$ cat src/rtl/audio_dma.sv
// Ring-buffer sample fetcher: reads packed stereo words from memory and
// pushes them into the audio output FIFO, refilling in bursts below a water mark.
module audio_dma #(
  parameter int LOW_WATER = 1024,
  parameter int BURST     = 64,
  parameter int LEN_W     = 20
) (
  input  logic        clk_sys,
  input  logic        reset_n,
  input  logic        cfg_wr,
  input  logic [1:0]  cfg_addr,
  input  logic [31:0] cfg_wdata,
  output logic [31:0] cfg_rdata,
  output logic        mem_req,
  output logic [31:0] mem_addr,
  input  logic        mem_ack,
  input  logic [31:0] mem_rdata,
  input  logic [11:0] fifo_level,
  input  logic        fifo_full,
  output logic        sample_wr,
  output logic [31:0] sample_data,
  output logic        irq
);

  typedef enum logic [2:0] {
    ST_IDLE  = 3'd0,
    ST_CHECK = 3'd1,
    ST_REQ   = 3'd2,
    ST_PUSH  = 3'd3,
    ST_END   = 3'd4
  } state_t;

  localparam logic [11:0] LOW_WATER_C = 12'(LOW_WATER);
  localparam logic [11:0] BURST_C     = 12'(BURST);

  state_t           state_r, state_nxt_s;
  logic             enable_r, loop_r, irq_en_r, busy_r, irq_pend_r;
  logic [31:0]      base_r, base_act_r;
  logic [LEN_W-1:0] len_r, len_act_r, pos_r, pos_nxt_s, pos_inc_s;
  logic [11:0]      batch_r, batch_nxt_s;
  logic             start_s, stop_s, en_clr_s, end_s, wr_nxt_s, ack_s;
  logic             irq_pend_nxt_s, irq_en_nxt_s;
  logic             mem_req_r, sample_wr_r, irq_r;
  logic [31:0]      mem_addr_r, sample_data_r, cfg_rdata_r;

  assign start_s   = cfg_wr && (cfg_addr == 2'd0) && cfg_wdata[0] && !enable_r;
  assign ack_s     = mem_req_r && mem_ack;
  assign pos_inc_s = pos_r + {{(LEN_W-1){1'b0}}, 1'b1};

  assign mem_req     = mem_req_r;
  assign mem_addr    = mem_addr_r;
  assign sample_wr   = sample_wr_r;
  assign sample_data = sample_data_r;
  assign irq         = irq_r;
  assign cfg_rdata   = cfg_rdata_r;

  // Sequencer next-state and per-cycle control decisions.
  // A FIFO write is decided one cycle ahead (wr_nxt_s) so sample_wr is a flop;
  // PUSH commits pos/batch in the cycle the write strobe is high.
  always_comb begin
    state_nxt_s = state_r;
    pos_nxt_s   = pos_r;
    batch_nxt_s = batch_r;
    wr_nxt_s    = 1'b0;
    end_s       = 1'b0;
    stop_s      = 1'b0;
    en_clr_s    = 1'b0;
    case (state_r)
      ST_IDLE: begin
        if (busy_r) state_nxt_s = ST_CHECK;
        else        state_nxt_s = ST_IDLE;
      end
      ST_CHECK: begin
        if (!enable_r) begin
          state_nxt_s = ST_IDLE;
          stop_s      = 1'b1;
        end else if (pos_r == len_act_r) begin
          state_nxt_s = ST_END;
        end else if (fifo_level < LOW_WATER_C) begin
          batch_nxt_s = BURST_C;
          state_nxt_s = ST_REQ;
        end else begin
          state_nxt_s = ST_CHECK;
        end
      end
      ST_REQ: begin
        if (ack_s) begin
          state_nxt_s = ST_PUSH;
          wr_nxt_s    = !fifo_full;
        end else begin
          state_nxt_s = ST_REQ;
        end
      end
      ST_PUSH: begin
        if (sample_wr_r) begin
          pos_nxt_s   = pos_inc_s;
          batch_nxt_s = batch_r - 12'd1;
          if (!enable_r) begin
            state_nxt_s = ST_IDLE;
            stop_s      = 1'b1;
          end else if ((batch_r != 12'd1) && (pos_inc_s != len_act_r)) begin
            state_nxt_s = ST_REQ;
          end else begin
            state_nxt_s = ST_CHECK;
          end
        end else begin
          wr_nxt_s = !fifo_full;
        end
      end
      ST_END: begin
        end_s = 1'b1;
        if (loop_r && enable_r) begin
          pos_nxt_s   = {LEN_W{1'b0}};
          state_nxt_s = ST_CHECK;
        end else begin
          state_nxt_s = ST_IDLE;
          stop_s      = 1'b1;
          en_clr_s    = 1'b1;
        end
      end
      default: begin
        state_nxt_s = ST_IDLE;
      end
    endcase
  end

  // Interrupt bookkeeping; an END in the same cycle as a STATUS write wins.
  always_comb begin
    irq_pend_nxt_s = irq_pend_r;
    irq_en_nxt_s   = irq_en_r;
    if (end_s) begin
      irq_pend_nxt_s = 1'b1;
    end else if (cfg_wr && (cfg_addr == 2'd3)) begin
      irq_pend_nxt_s = 1'b0;
    end else begin
      irq_pend_nxt_s = irq_pend_r;
    end
    if (cfg_wr && (cfg_addr == 2'd0)) irq_en_nxt_s = cfg_wdata[2];
    else                              irq_en_nxt_s = irq_en_r;
  end

  // FSM state register.
  always_ff @(posedge clk_sys or negedge reset_n) begin
    if (!reset_n) state_r <= ST_IDLE;
    else          state_r <= state_nxt_s;
  end

  // Configuration, shadow/active copies and transfer progress.
  always_ff @(posedge clk_sys or negedge reset_n) begin
    if (!reset_n) begin
      enable_r   <= 1'b0;
      loop_r     <= 1'b0;
      irq_en_r   <= 1'b0;
      busy_r     <= 1'b0;
      irq_pend_r <= 1'b0;
      base_r     <= 32'd0;
      base_act_r <= 32'd0;
      len_r      <= {LEN_W{1'b0}};
      len_act_r  <= {LEN_W{1'b0}};
      pos_r      <= {LEN_W{1'b0}};
      batch_r    <= 12'd0;
    end else begin
      irq_pend_r <= irq_pend_nxt_s;
      irq_en_r   <= irq_en_nxt_s;
      batch_r    <= batch_nxt_s;
      if (cfg_wr && (cfg_addr == 2'd0)) loop_r <= cfg_wdata[1];
      if (cfg_wr && (cfg_addr == 2'd1)) base_r <= {cfg_wdata[31:2], 2'b00};
      if (cfg_wr && (cfg_addr == 2'd2)) len_r  <= cfg_wdata[LEN_W-1:0];
      if (start_s)                           enable_r <= 1'b1;
      else if (en_clr_s)                     enable_r <= 1'b0;
      else if (cfg_wr && (cfg_addr == 2'd0)) enable_r <= cfg_wdata[0];
      if (start_s) begin
        base_act_r <= base_r;
        len_act_r  <= len_r;
        pos_r      <= {LEN_W{1'b0}};
        busy_r     <= 1'b1;
      end else begin
        pos_r <= pos_nxt_s;
        if (stop_s) busy_r <= 1'b0;
      end
    end
  end

  // Memory port, FIFO write side, interrupt line and register readback.
  always_ff @(posedge clk_sys or negedge reset_n) begin
    if (!reset_n) begin
      mem_req_r     <= 1'b0;
      mem_addr_r    <= 32'd0;
      sample_wr_r   <= 1'b0;
      sample_data_r <= 32'd0;
      irq_r         <= 1'b0;
      cfg_rdata_r   <= 32'd0;
    end else begin
      sample_wr_r <= wr_nxt_s;
      irq_r       <= irq_pend_nxt_s & irq_en_nxt_s;
      if ((state_nxt_s == ST_REQ) && (state_r != ST_REQ)) begin
        mem_req_r  <= 1'b1;
        mem_addr_r <= base_act_r + {{(30-LEN_W){1'b0}}, pos_nxt_s, 2'b00};
      end else if (ack_s) begin
        mem_req_r <= 1'b0;
      end
      if ((state_r == ST_REQ) && ack_s) sample_data_r <= mem_rdata;
      case (cfg_addr)
        2'd0:    cfg_rdata_r <= {29'd0, irq_en_r, loop_r, enable_r};
        2'd1:    cfg_rdata_r <= base_r;
        2'd2:    cfg_rdata_r <= {{(32-LEN_W){1'b0}}, len_r};
        2'd3:    cfg_rdata_r <= {irq_pend_r, busy_r, {(30-LEN_W){1'b0}}, pos_r};
        default: cfg_rdata_r <= 32'd0;
      endcase
    end
  end

endmodule

$ cat config.mk
export PLATFORM = ihp-sg13g2
export DESIGN_NAME = audio_dma
export DESIGN_NICKNAME = d
export VERILOG_FILES = /design/src/rtl/audio_dma.sv
export SDC_FILE = /design/constraint.sdc
export NUM_CORES = 1
export LEC_CHECK = 0
export ABC_AREA = 1
export BUFFER_PORTS_ARGS = -buffer_cell sg13g2_buf_2
export CORE_ASPECT_RATIO = 0.6
export CORE_MARGIN = 25
export CORE_UTILIZATION = 51
export CTS_CLUSTER_SIZE = 5
export DETAILED_ROUTE_END_ITERATION = 6
export PLACE_DENSITY = 0.78
export SLEW_MARGIN = 10
export SYNTH_ARGS = -nofsm -noshare
export SYNTH_HDL_FRONTEND = slang
export SYNTH_SLANG_ARGS = --single-unit
$ cat constraint.sdc
create_clock -name clk_sys -period 2.75 [get_ports clk_sys]
set_input_delay 0.275 -clock clk_sys [delete_from_list [all_inputs] [get_ports clk_sys]]
set_output_delay 0.275 -clock clk_sys [all_outputs]
set_load 0.01 [all_outputs]
==> metrics.txt, run 1 <==
Clock transition at path regs=0.03 ns; Tap Cells=0; Iteration-0 DRC Markers=634; Netlist cell types=34; largest fanout on the critical path=5; cell repeated most along the worst path=nand3_1; gp weighted congestion=0.5627; io pins=182; Worst slew margin=87.70%; n_diodes=0; largest net degree at the start of global routing=9; initial core utilization=52.00%; CP peak stage delay=between 0.15 and 0.2 ns; CTS max path bufs=3; port buffer count=approximately 170; failing checks=setup timing; final instance area=26520 um^2; Max-cap violations=0; Num CTS Buffers=57; fraction of layout cells with a size suffix above 1=a little under a quarter; actual slew at the worst max-slew pin=between 0.3 and 0.4 ns; post-DR wirelength/cell=27.35 um; DIE WIDTH=306.4 um; Nets=between 1500 and 2000; top post-synthesis cells by area=dfrbpq_1, nand2_1, mux2_1, o21ai_1, nor2_1; CTS tree=built; Placed Area=approximately 23000 um^2; final core occ=between 60% and 70%; PD cells=about 500 nW/um^2; status=complete, but fails checks; cts hold-fix bufs=0; Final Skew=0.01077 ns; final wirelength=45270 um; Root Buffer=buf_8; gr usage total=9.134%; Antenna Nets Post-Route=0; fillers=roughly 1700; gr ovfl total=0; cells after synthesis=1194; first-pass GRT wire length=approximately 68000 um; total chip power=13.58 mW; CTS H-tree lvls=3; slowest CP cell=dfrbpq_1; Clock Sinks=around 240; critical path class=flop to flop; area of the multi-input gates=7695 um^2; Hold Fails Final Rpt=0; Seq/Total Area, Yosys=a little under 60%; Final Cycle Share=107.5%; Skew-Pair Late Insertion Delay=about 0.32 ns; final setup margin=-0.2060 ns; CP Capture Type=flop; post-synth top area share=57.72%; row cnt=40; antenna violations before repair=0; pins over their fanout limit=0; RSZ-0062 raised after global routing=yes; die area=62450 um^2; DR vias/cell=a little under 6; Synth area leader=dfrbpq_1; Layout Cells excl Fill=1655; dpl cells=1487; FF+latch area=11620 um^2; hpwl dp=approximately 34000 um; area grow syn2layout=31.82%; Mean Syn Cell Area=16.85 um^2; setup slack after placement=-0.08982 ns; via count=9626; Slew Viols, Final=0; crit path time final=around 3.0 ns; Synth Register Bits=between 200 and 250; Arr. time, crit path=3.13 ns; # DRC=0; total leakage power=approximately 990 nW; HP Class=input port to flop; Setup crit start kind=flop; IR drop worst, VDD=51.87 mV; number of global-route vias before repair=~10000; Ys Warns=1; synthesized cell area=20110 um^2; core footprint=38680 um^2; WP data required=about 2.9 ns; Die H=around 200 um; Initial DRT Pass Iterations=4; Final setup viols=31; Max Freq=between 0.3 and 0.4 GHz
[cells in the mapped netlist]
cell        n
a21o_1      3
a21oi_1    66
a21oi_2     3
a22oi_1    12
and2_1      7
and3_1      2
and4_1      1
buf_1      41
buf_2       7
buf_8       3
dfrbpq_1  237
inv_1     117
inv_2       2
inv_4       1
mux2_1     52
nand2_1   236
nand2_2    14
nand2b_1   14
nand2b_2    3
nand3_1    48
nand3b_1    2
nand4_1     8
nor2_1    120
nor2_2     10
nor2b_1     7
nor2b_2     3
nor3_1      9
nor3_2      1
nor4_1      9
o21ai_1   103
or2_1       1
tielo       1
xnor2_1    29
xor2_1     22
[metrics by stage]
stage | hold WS [ns] | TNS (ns)
after floorplan | 0.2617 | -0.1174
after global placement | 0.2783 | -0.04404
after detailed placement | 0.2817 | -0.4663
after CTS | 0.06237 | -0.02970
after global routing | 0.05987 | -9.118
final | 0.08422 | -2.324
[cells in the final DEF (no fill, tap or decap), drive strengths merged]
cell type,instances
nand4,8
and2,7
or2,1
mux2,52
a21o,3
inv,120
nand3b,2
o21ai,103
a21oi,69
nor4,9
nand3,48
and4,1
and3,2
xor2,22
nor2,130
nor3,10
nand2,250
nor2b,10
buf,511
dfrbpq,237
a22oi,12
tielo,2
xnor2,29
nand2b,17
[registers in the layout (all words and copies together) (netlist names), 20 cells and up]
signal	flops
cfg_rdata	32
base_act_r	30
len_r	20
mem_addr	30
sample_data	32
base_r	30
pos_r	20
len_act_r	20
[what timing repair did]
action                                  CTS  global route
pin swaps                                18            47
gates resized for setup                  11           125
setup buffers                            79            44
endpoints found under the setup margin   21            34
[cells by family after synthesis]
| group | Yosys count | synth area share (%) |
|---|---|---|
| AO/OA/AOI/OAI | 187 | 8.676 |
| XOR/XNOR | 51 | 3.680 |
| buffers and inverters | 171 | 5.439 |
| flip-flops | 237 | 57.72 |
| multiplexers | 52 | 4.691 |
| other | 1 | 0.03608 |
| AND/OR/NAND/NOR | 495 | 19.76 |
[worst max-delay path: cells and delay by family, from the launching register on]
family | cells | cell delay, ns
and+or+nand+nor | 23 | 1.76
buffers and inverters | 7 | 0.61
DFF | 1 | 0.19
AOI/OAI and AO/OA | 3 | 0.26
[power breakdown]
part / switching (mW) / total [mW] / internal, mW
combinational: 1.58 / 3.25 / 1.67
clock: 1.19 / 3.97 / 2.78
sequential: 0.398 / 6.36 / 5.96
total: 3.17 / 13.6 / 10.4
[metal layers]
| metal | wire length [um] | global-route usage (%) | vias to the layer above |
|---|---|---|---|
| Metal3 | 22130 | 16.65 | 251 |
| Metal4 | 1252 | 0.06847 | 8 |
| Metal1 | - | - | 4965 |
| Metal2 | 21850 | 20.11 | 4402 |
| Metal5 | 41 | 0 | - |
[final timing paths]
path / from / end / slack [ns] / depth (start not counted)
setup / recovery: state_r[0] / mem_addr[28] / -0.21 / 33
hold / removal: fifo_full / sample_wr / 0.08 / 2
setup reg to reg: state_r[0] / mem_addr[28] / -0.21 / 33
hold reg to reg: mem_addr[9] / mem_addr[9] / 0.29 / 2
max in group asynchronous: reset_n / mem_addr[7] / 1.62 / 5
min in group asynchronous: reset_n / base_r[22] / 0.40 / 2
[final cells by class]
class	count	share of cell area (%)
Sequential cell	237	43.81
Multi-Input combinational cell	785	29.02
Timing Repair Buffer	453	15.39
Inverter	120	2.628
Tie cell	2	0.05474
Clock buffer	58	9.101
Note: power is estimated with default switching activity, not from simulation.
==> inputs of run 2 (changes only) <==
- PLACE_DENSITY: 0.78 -> 0.88
- clock period: 2.75 -> 2.6 ns (I/O delays scaled with it)
==> metrics.txt, run 2 (synthesis results as in run 1) <==
status=complete, but fails checks (unchanged); failing checks=setup timing (unchanged); register share of total power=46.6% (was 46.8%); worst hold stages=2 (unchanged); Tap Cells=0 (unchanged); FF-to-FF End=mem_addr[30] (was mem_addr[28]); largest net degree at the start of global routing=9 (unchanged); area grow syn2layout=30.96% (was 31.82%); post-DR wirelength/cell=28.51 um (was 27.35 um); CTS tree=built (unchanged); Worst Reg2Reg Path Length in Cells=32 (was 33); first-pass GRT wire length=70060 um (was 67720 um); Final Cycle Share=112.0% (was 107.5%); launch point of the worst reg-to-reg path=pos_r[1] (was state_r[0]); final instance area=26340 um^2 (was 26520 um^2); Clock transition at path regs=0.02 ns (was 0.03 ns); die area=62450 um^2 (unchanged); Hold Fails Final Rpt=0 (unchanged); Num CTS Buffers=57 (unchanged); IR drop worst, VDD=6.876 mV (was 51.87 mV); Max-cap violations=0 (unchanged); initial core utilization=52.00% (unchanged); gp weighted congestion=0.5440 (was 0.5627); row cnt=40 (unchanged); antenna violations before repair=0 (unchanged); n_diodes=0 (unchanged); slowest CP cell=dfrbpq_2 (was dfrbpq_1); Clk pwr share=29.2% (about the same); Initial DRT Pass Iterations=4 (unchanged); P_int=11.00 mW (was 10.41 mW); cts hold-fix bufs=0 (unchanged); Worst Hold End=sample_wr (unchanged); final setup margin=-0.3129 ns (was -0.2060 ns); via count=9817 (was 9626); Clock Sinks=237 (unchanged); flop-to-flop setup slack=-0.31 ns (was -0.21 ns); number of global-route vias before repair=9955 (was 9954); gr usage total=9.429% (was 9.134%); CP peak stage delay=0.18 ns (was 0.19 ns); io pins=182 (unchanged); NetSw=3.410 mW (was 3.167 mW); # DRC=0 (unchanged); total leakage power=1006 nW (was 989.8 nW); wl on Metal2=24910 um (was 21850 um); CTS H-tree lvls=3 (unchanged); Skew-Pair Late Insertion Delay=0.32 ns (about the same); commonest non-fill, non-tap cell in the layout=buf_1 (unchanged); Worst slew margin=86.06% (was 87.70%); DR WL Metal4=1871 um (was 1252 um); Metal3 wire len=20260 um (was 22130 um); fillers=1668 (was 1719); hpwl dp=34900 um (was 33540 um); Final setup viols=31 (unchanged); Nets=1734 (was 1739); Antenna Nets Post-Route=0 (unchanged); hold wc startpoint=fifo_full (unchanged); pins over their fanout limit=0 (unchanged); DIE WIDTH=306.4 um (unchanged); Final Skew=0.01186 ns (was 0.01077 ns); HP Class=input port to flop (unchanged); top sig layer=Metal4 (was Metal5); Slew Viols, Final=0 (unchanged); crit path time final=2.913 ns (was 2.956 ns); actual slew at the worst max-slew pin=0.3496 ns (was 0.3085 ns); critical path class=flop to flop (unchanged); Root Buffer=buf_8 (unchanged); total chip power=14.41 mW (was 13.58 mW); RSZ-0062 raised after global routing=yes (unchanged); fraction of layout cells with a size suffix above 1=21.15% (was 23.32%); final wirelength=47040 um (was 45270 um); largest fanout on the critical path=4 (was 5); core footprint=38680 um^2 (unchanged); Setup crit start kind=flop (unchanged); Logic pwr share=24.2% (was 23.9%); gr ovfl total=0 (unchanged); Arr. time, crit path=3.10 ns (was 3.13 ns); Max Freq=0.3433 GHz (was 0.3383 GHz); WP data required=2.78 ns (was 2.93 ns); switching power share of the total=23.67% (was 23.32%); cell repeated most along the worst path=nor2_2 (was nand3_1); DR vias/cell=5.950 (was 5.816); most frequent cells in the layout=buf_1, dfrbpq_1, nand2_1 (unchanged); Placed Area=23120 um^2 (was 22540 um^2); Die H=203.8 um (unchanged); port buffer count=169 (unchanged); PD cells=547.0 nW/um^2 (was 512.1 nW/um^2); CTS max path bufs=3 (unchanged); CP Capture Type=flop (unchanged); Iteration-0 DRC Markers=644 (was 634)
[run 2: changes by cell type in the layout (fill, tap and decap cells not counted), moves of 2 or more]
cell     delta
a21oi_1     +2
a21oi_2     -2
buf_1       +7
buf_2      -12
inv_1       +7
inv_2       -6
nand2_1     +3
nand2_2     -3
nor2_1     +10
nor2_2     -10
[run 2: power groups by stage]
stage                     registers, mW  logic (mW)  clock network [mW]
after floorplan                    6.73        1.80                   0
after global placement             6.68        2.87                   0
after detailed placement           6.73        2.96                   0
after CTS                          6.71        3.26                4.22
after global routing               6.79        3.77                4.37
final                              6.72        3.48                4.21
[run 2: worst max-delay path: cells and delay by family, from the launching register on]
kind,cells,cell delay [ns]
AND/OR/NAND/NOR,23,1.87
buffers and inverters,5,0.39
AO/OA/AOI/OAI,4,0.34
flip-flops,1,0.18
[run 2: how the worst max path moves through the flow]
stage / start / to / slack [ns] / cells after the start
2_1_floorplan: pos_r[1] / mem_addr[25] / -0.18 / 30
3_3_place_gp: pos_r[1] / mem_addr[24] / -0.13 / 29
3_5_place_dp: state_r[0] / mem_addr[31] / -0.26 / 29
4_1_cts: pos_r[0] / mem_addr[27] / -0.21 / 30
5_1_grt: state_r[0] / mem_addr[31] / -0.55 / 31
6_report: pos_r[1] / mem_addr[30] / -0.31 / 32
[run 2: metrics by stage]
step	setup slack (ns)	TNS, ns	hold slack [ns]	std cells	util [%]
6_report	-0.3129	-8.354	0.06799	1650	68.10
2_1_floorplan	-0.1845	-2.528	0.2617	1195	-
5_1_grt	-0.5460	-14.71	0.03716	1650	68.10
3_5_place_dp	-0.2639	-5.451	0.2807	1542	59.78
4_1_cts	-0.2111	-5.592	0.04883	1626	67.07
3_3_place_gp	-0.1341	-3.010	0.2736	1542	59.78
[run 2: final cells by class]
cell class              count  area (um^2)  share of cell area, %
multi-input cells         785         7626                  28.95
inverters                 120        673.1                  2.555
tie cells                   2        14.52                0.05510
flip-flops and latches    237        11610                  44.09
repair buffers            448         4001                  15.19
clock buffers              58         2413                  9.161
[run 2: layer usage]
metal	track usage, %	vias up
Metal5	0	-
Metal4	0.2259	0
Metal3	15.04	304
Metal2	23.31	4557
Metal1	-	4956
[run 2: timing repair]
action,in CTS,in global routing
pin swaps,24,32
setup buffers,26,29
gates resized for setup,23,36
endpoints found under the setup margin,31,35
==> inputs of run 3 (changes only) <==
==> constraint.sdc (replaced) <==
create_clock -name clk_sys -period 2.6 [get_ports clk_sys]
set_input_delay 0.52 -clock clk_sys [delete_from_list [all_inputs] [get_ports clk_sys]]
set_output_delay 0.52 -clock clk_sys [all_outputs]
set_load 0.01 [all_outputs]
==> metrics.txt, run 3 (synthesis results as in run 1) <==
die area=62450 um^2 (unchanged); CP Capture Type=flop (unchanged); fillers=1521 (was 1668); CP bufs+invs=5 (unchanged); IR drop worst, VDD=11.90 mV (was 6.876 mV); Slew Viols, Final=0 (unchanged); Metal4 usage=2.239% (was 0.2259%); Final Cycle Share=123.4% (was 112.0%); Max Freq=0.3116 GHz (was 0.3433 GHz); Worst Reg2Reg Path Length in Cells=31 (was 32); Iteration-0 DRC Markers=991 (was 644); switching power share of the total=25.55% (was 23.67%); # DRC=0 (unchanged); P_int=11.32 mW (was 11.00 mW); row cnt=40 (unchanged); hold wc startpoint=mem_addr[15] (was fifo_full); register share of total power=44.4% (was 46.6%); CTS max path bufs=3 (unchanged); NetSw=3.887 mW (was 3.410 mW); n_diodes=0 (unchanged); hpwl dp=34390 um (was 34900 um); pins over their fanout limit=0 (unchanged); most frequent cells in the layout=buf_1, dfrbpq_1, buf_2 (was buf_1, dfrbpq_1, nand2_1); Initial DRT Pass Iterations=4 (unchanged); post-DR wirelength/cell=31.23 um (was 28.51 um); Clock Sinks=237 (unchanged); final wirelength=56060 um (was 47040 um); Final Skew=0.01099 ns (was 0.01186 ns); GRT Max-Usage Layer=Metal2 (unchanged); Worst Hold End=mem_addr[15] (was sample_wr); Metal2 Use GR=29.30% (was 23.31%); flop-to-flop setup slack=-0.61 ns (was -0.31 ns); Arr. time, crit path=3.39 ns (was 3.10 ns); gp weighted congestion=0.5414 (was 0.5440); Hold Fails Final Rpt=0 (unchanged); area grow syn2layout=37.42% (was 30.96%); critical path class=flop to flop (unchanged); crit path time final=3.209 ns (was 2.913 ns); PD cells=550.4 nW/um^2 (was 547.0 nW/um^2); final setup margin=-0.6088 ns (was -0.3129 ns); delay-heaviest family, CP=simple AND/OR/NAND/NOR gates (unchanged); commonest non-fill, non-tap cell in the layout=buf_1 (unchanged); number of global-route vias before repair=11190 (was 9955); largest net degree at the start of global routing=9 (unchanged); core footprint=38680 um^2 (unchanged); FF-to-FF End=mem_addr[25] (was mem_addr[30]); setup TNS=-15.60 ns (was -8.354 ns); Logic pwr share=27.5% (was 24.2%); Die H=203.8 um (unchanged); RSZ-0062 raised after global routing=yes (unchanged); Max-cap violations=0 (unchanged); actual slew at the worst max-slew pin=0.4081 ns (was 0.3496 ns); first-pass GRT wire length=83790 um (was 70060 um); HP Class=flop to flop (was input port to flop); total leakage power=959.8 nW (was 1006 nW); Nets=1879 (was 1734); initial core utilization=52.00% (unchanged); slowest CP cell=dfrbpq_2 (unchanged); WP data required=2.78 ns (about the same); worst hold stages=2 (unchanged); antenna violations before repair=0 (unchanged); Worst slew margin=83.72% (was 86.06%); io pins=182 (unchanged); status=complete, but fails checks (unchanged); Metal3 Use GR=16.04% (was 15.04%); launch point of the worst reg-to-reg path=state_r[0] (was pos_r[1]); DR vias/cell=6.315 (was 5.950); Root Buffer=buf_8 (unchanged); total chip power=15.21 mW (was 14.41 mW); Tap Cells=0 (unchanged); CTS tree=built (unchanged); CTS H-tree lvls=3 (unchanged); failing checks=setup timing (unchanged); largest fanout on the critical path=4 (unchanged); fraction of layout cells with a size suffix above 1=22.28% (was 21.15%); via count=11340 (was 9817); DIE WIDTH=306.4 um (unchanged); Clk pwr share=28.1% (was 29.2%); Clock transition at path regs=0.02 ns (about the same); Skew-Pair Late Insertion Delay=0.31 ns (was 0.32 ns); Antenna Nets Post-Route=0 (unchanged); port buffer count=169 (unchanged); Final setup viols=31 (unchanged); CP peak stage delay=0.19 ns (was 0.18 ns); Num CTS Buffers=57 (unchanged); gr ovfl total=0 (unchanged); Setup crit start kind=flop (unchanged); gr usage total=11.48% (was 9.429%)
==> run 3: area by class of cell <==
cell class	count	area [um^2]	area share (%)
sequential	237	11620	42.05
timing repair buffer	593	5166	18.69
multi-input combinational	785	7718	27.92
tie	2	14.52	0.05251
inverter	120	705.8	2.553
clock buffer	58	2413	8.730
==> run 3: worst max path at each step <==
stage / start / to / cells after the start
global placement: pos_r[1] / mem_addr[20] / 28
finish: state_r[0] / mem_addr[25] / 31
detailed placement: state_r[0] / mem_addr[30] / 30
floorplan: pos_r[1] / mem_addr[25] / 30
CTS: state_r[0] / mem_addr[30] / 30
global route: state_r[0] / mem_addr[25] / 31
==> run 3: per-layer routing <==
layer   vias to the layer above  wire length (um)
Metal5                        -               115
Metal1                     5267                 -
Metal3                      694             22150
Metal4                       19              5593
Metal2                     5355             28190
==> run 3: stage by stage <==
step | hold WS [ns] | utilization, % | setup slack (ns) | cells | cell area [um^2]
detailed placement | 0.2815 | 60.27 | -0.2797 | 1563 | 23320
floorplan | 0.2617 | - | -0.1845 | 1195 | 20390
CTS | 0.2881 | 71.16 | -0.2471 | 1832 | 27530
global route | 0.2900 | 71.45 | -0.8083 | 1795 | 27640
global placement | 0.2754 | 60.27 | -0.07628 | 1563 | 23320
finish | 0.2932 | 71.45 | -0.6088 | 1795 | 27640
==> run 3: repair_timing <==
item                                    CTS  global route
endpoints found under the hold margin     0             0
endpoints found under the setup margin   31            44
gates cloned                              0             0
setup buffers                           213            38
hold buffers                              0             0
gates resized for setup                  41            72
pin swaps                                26            50
==> run 3: worst min-delay path, stage by stage, from the launching register on <==
cell,delay [ns]
dfrbpq_1,0.19
nand2_2,0.04
o21ai_1,0.03
==> run 3: power groups by stage <==
stage	Combinational [mW]	Sequential (mW)	Clock, mW
2_1_floorplan	1.80	6.73	0
3_3_place_gp	2.86	6.67	0
3_5_place_dp	2.95	6.71	0
4_1_cts	3.65	6.70	4.20
5_1_grt	4.50	6.82	4.40
6_report	4.19	6.76	4.27
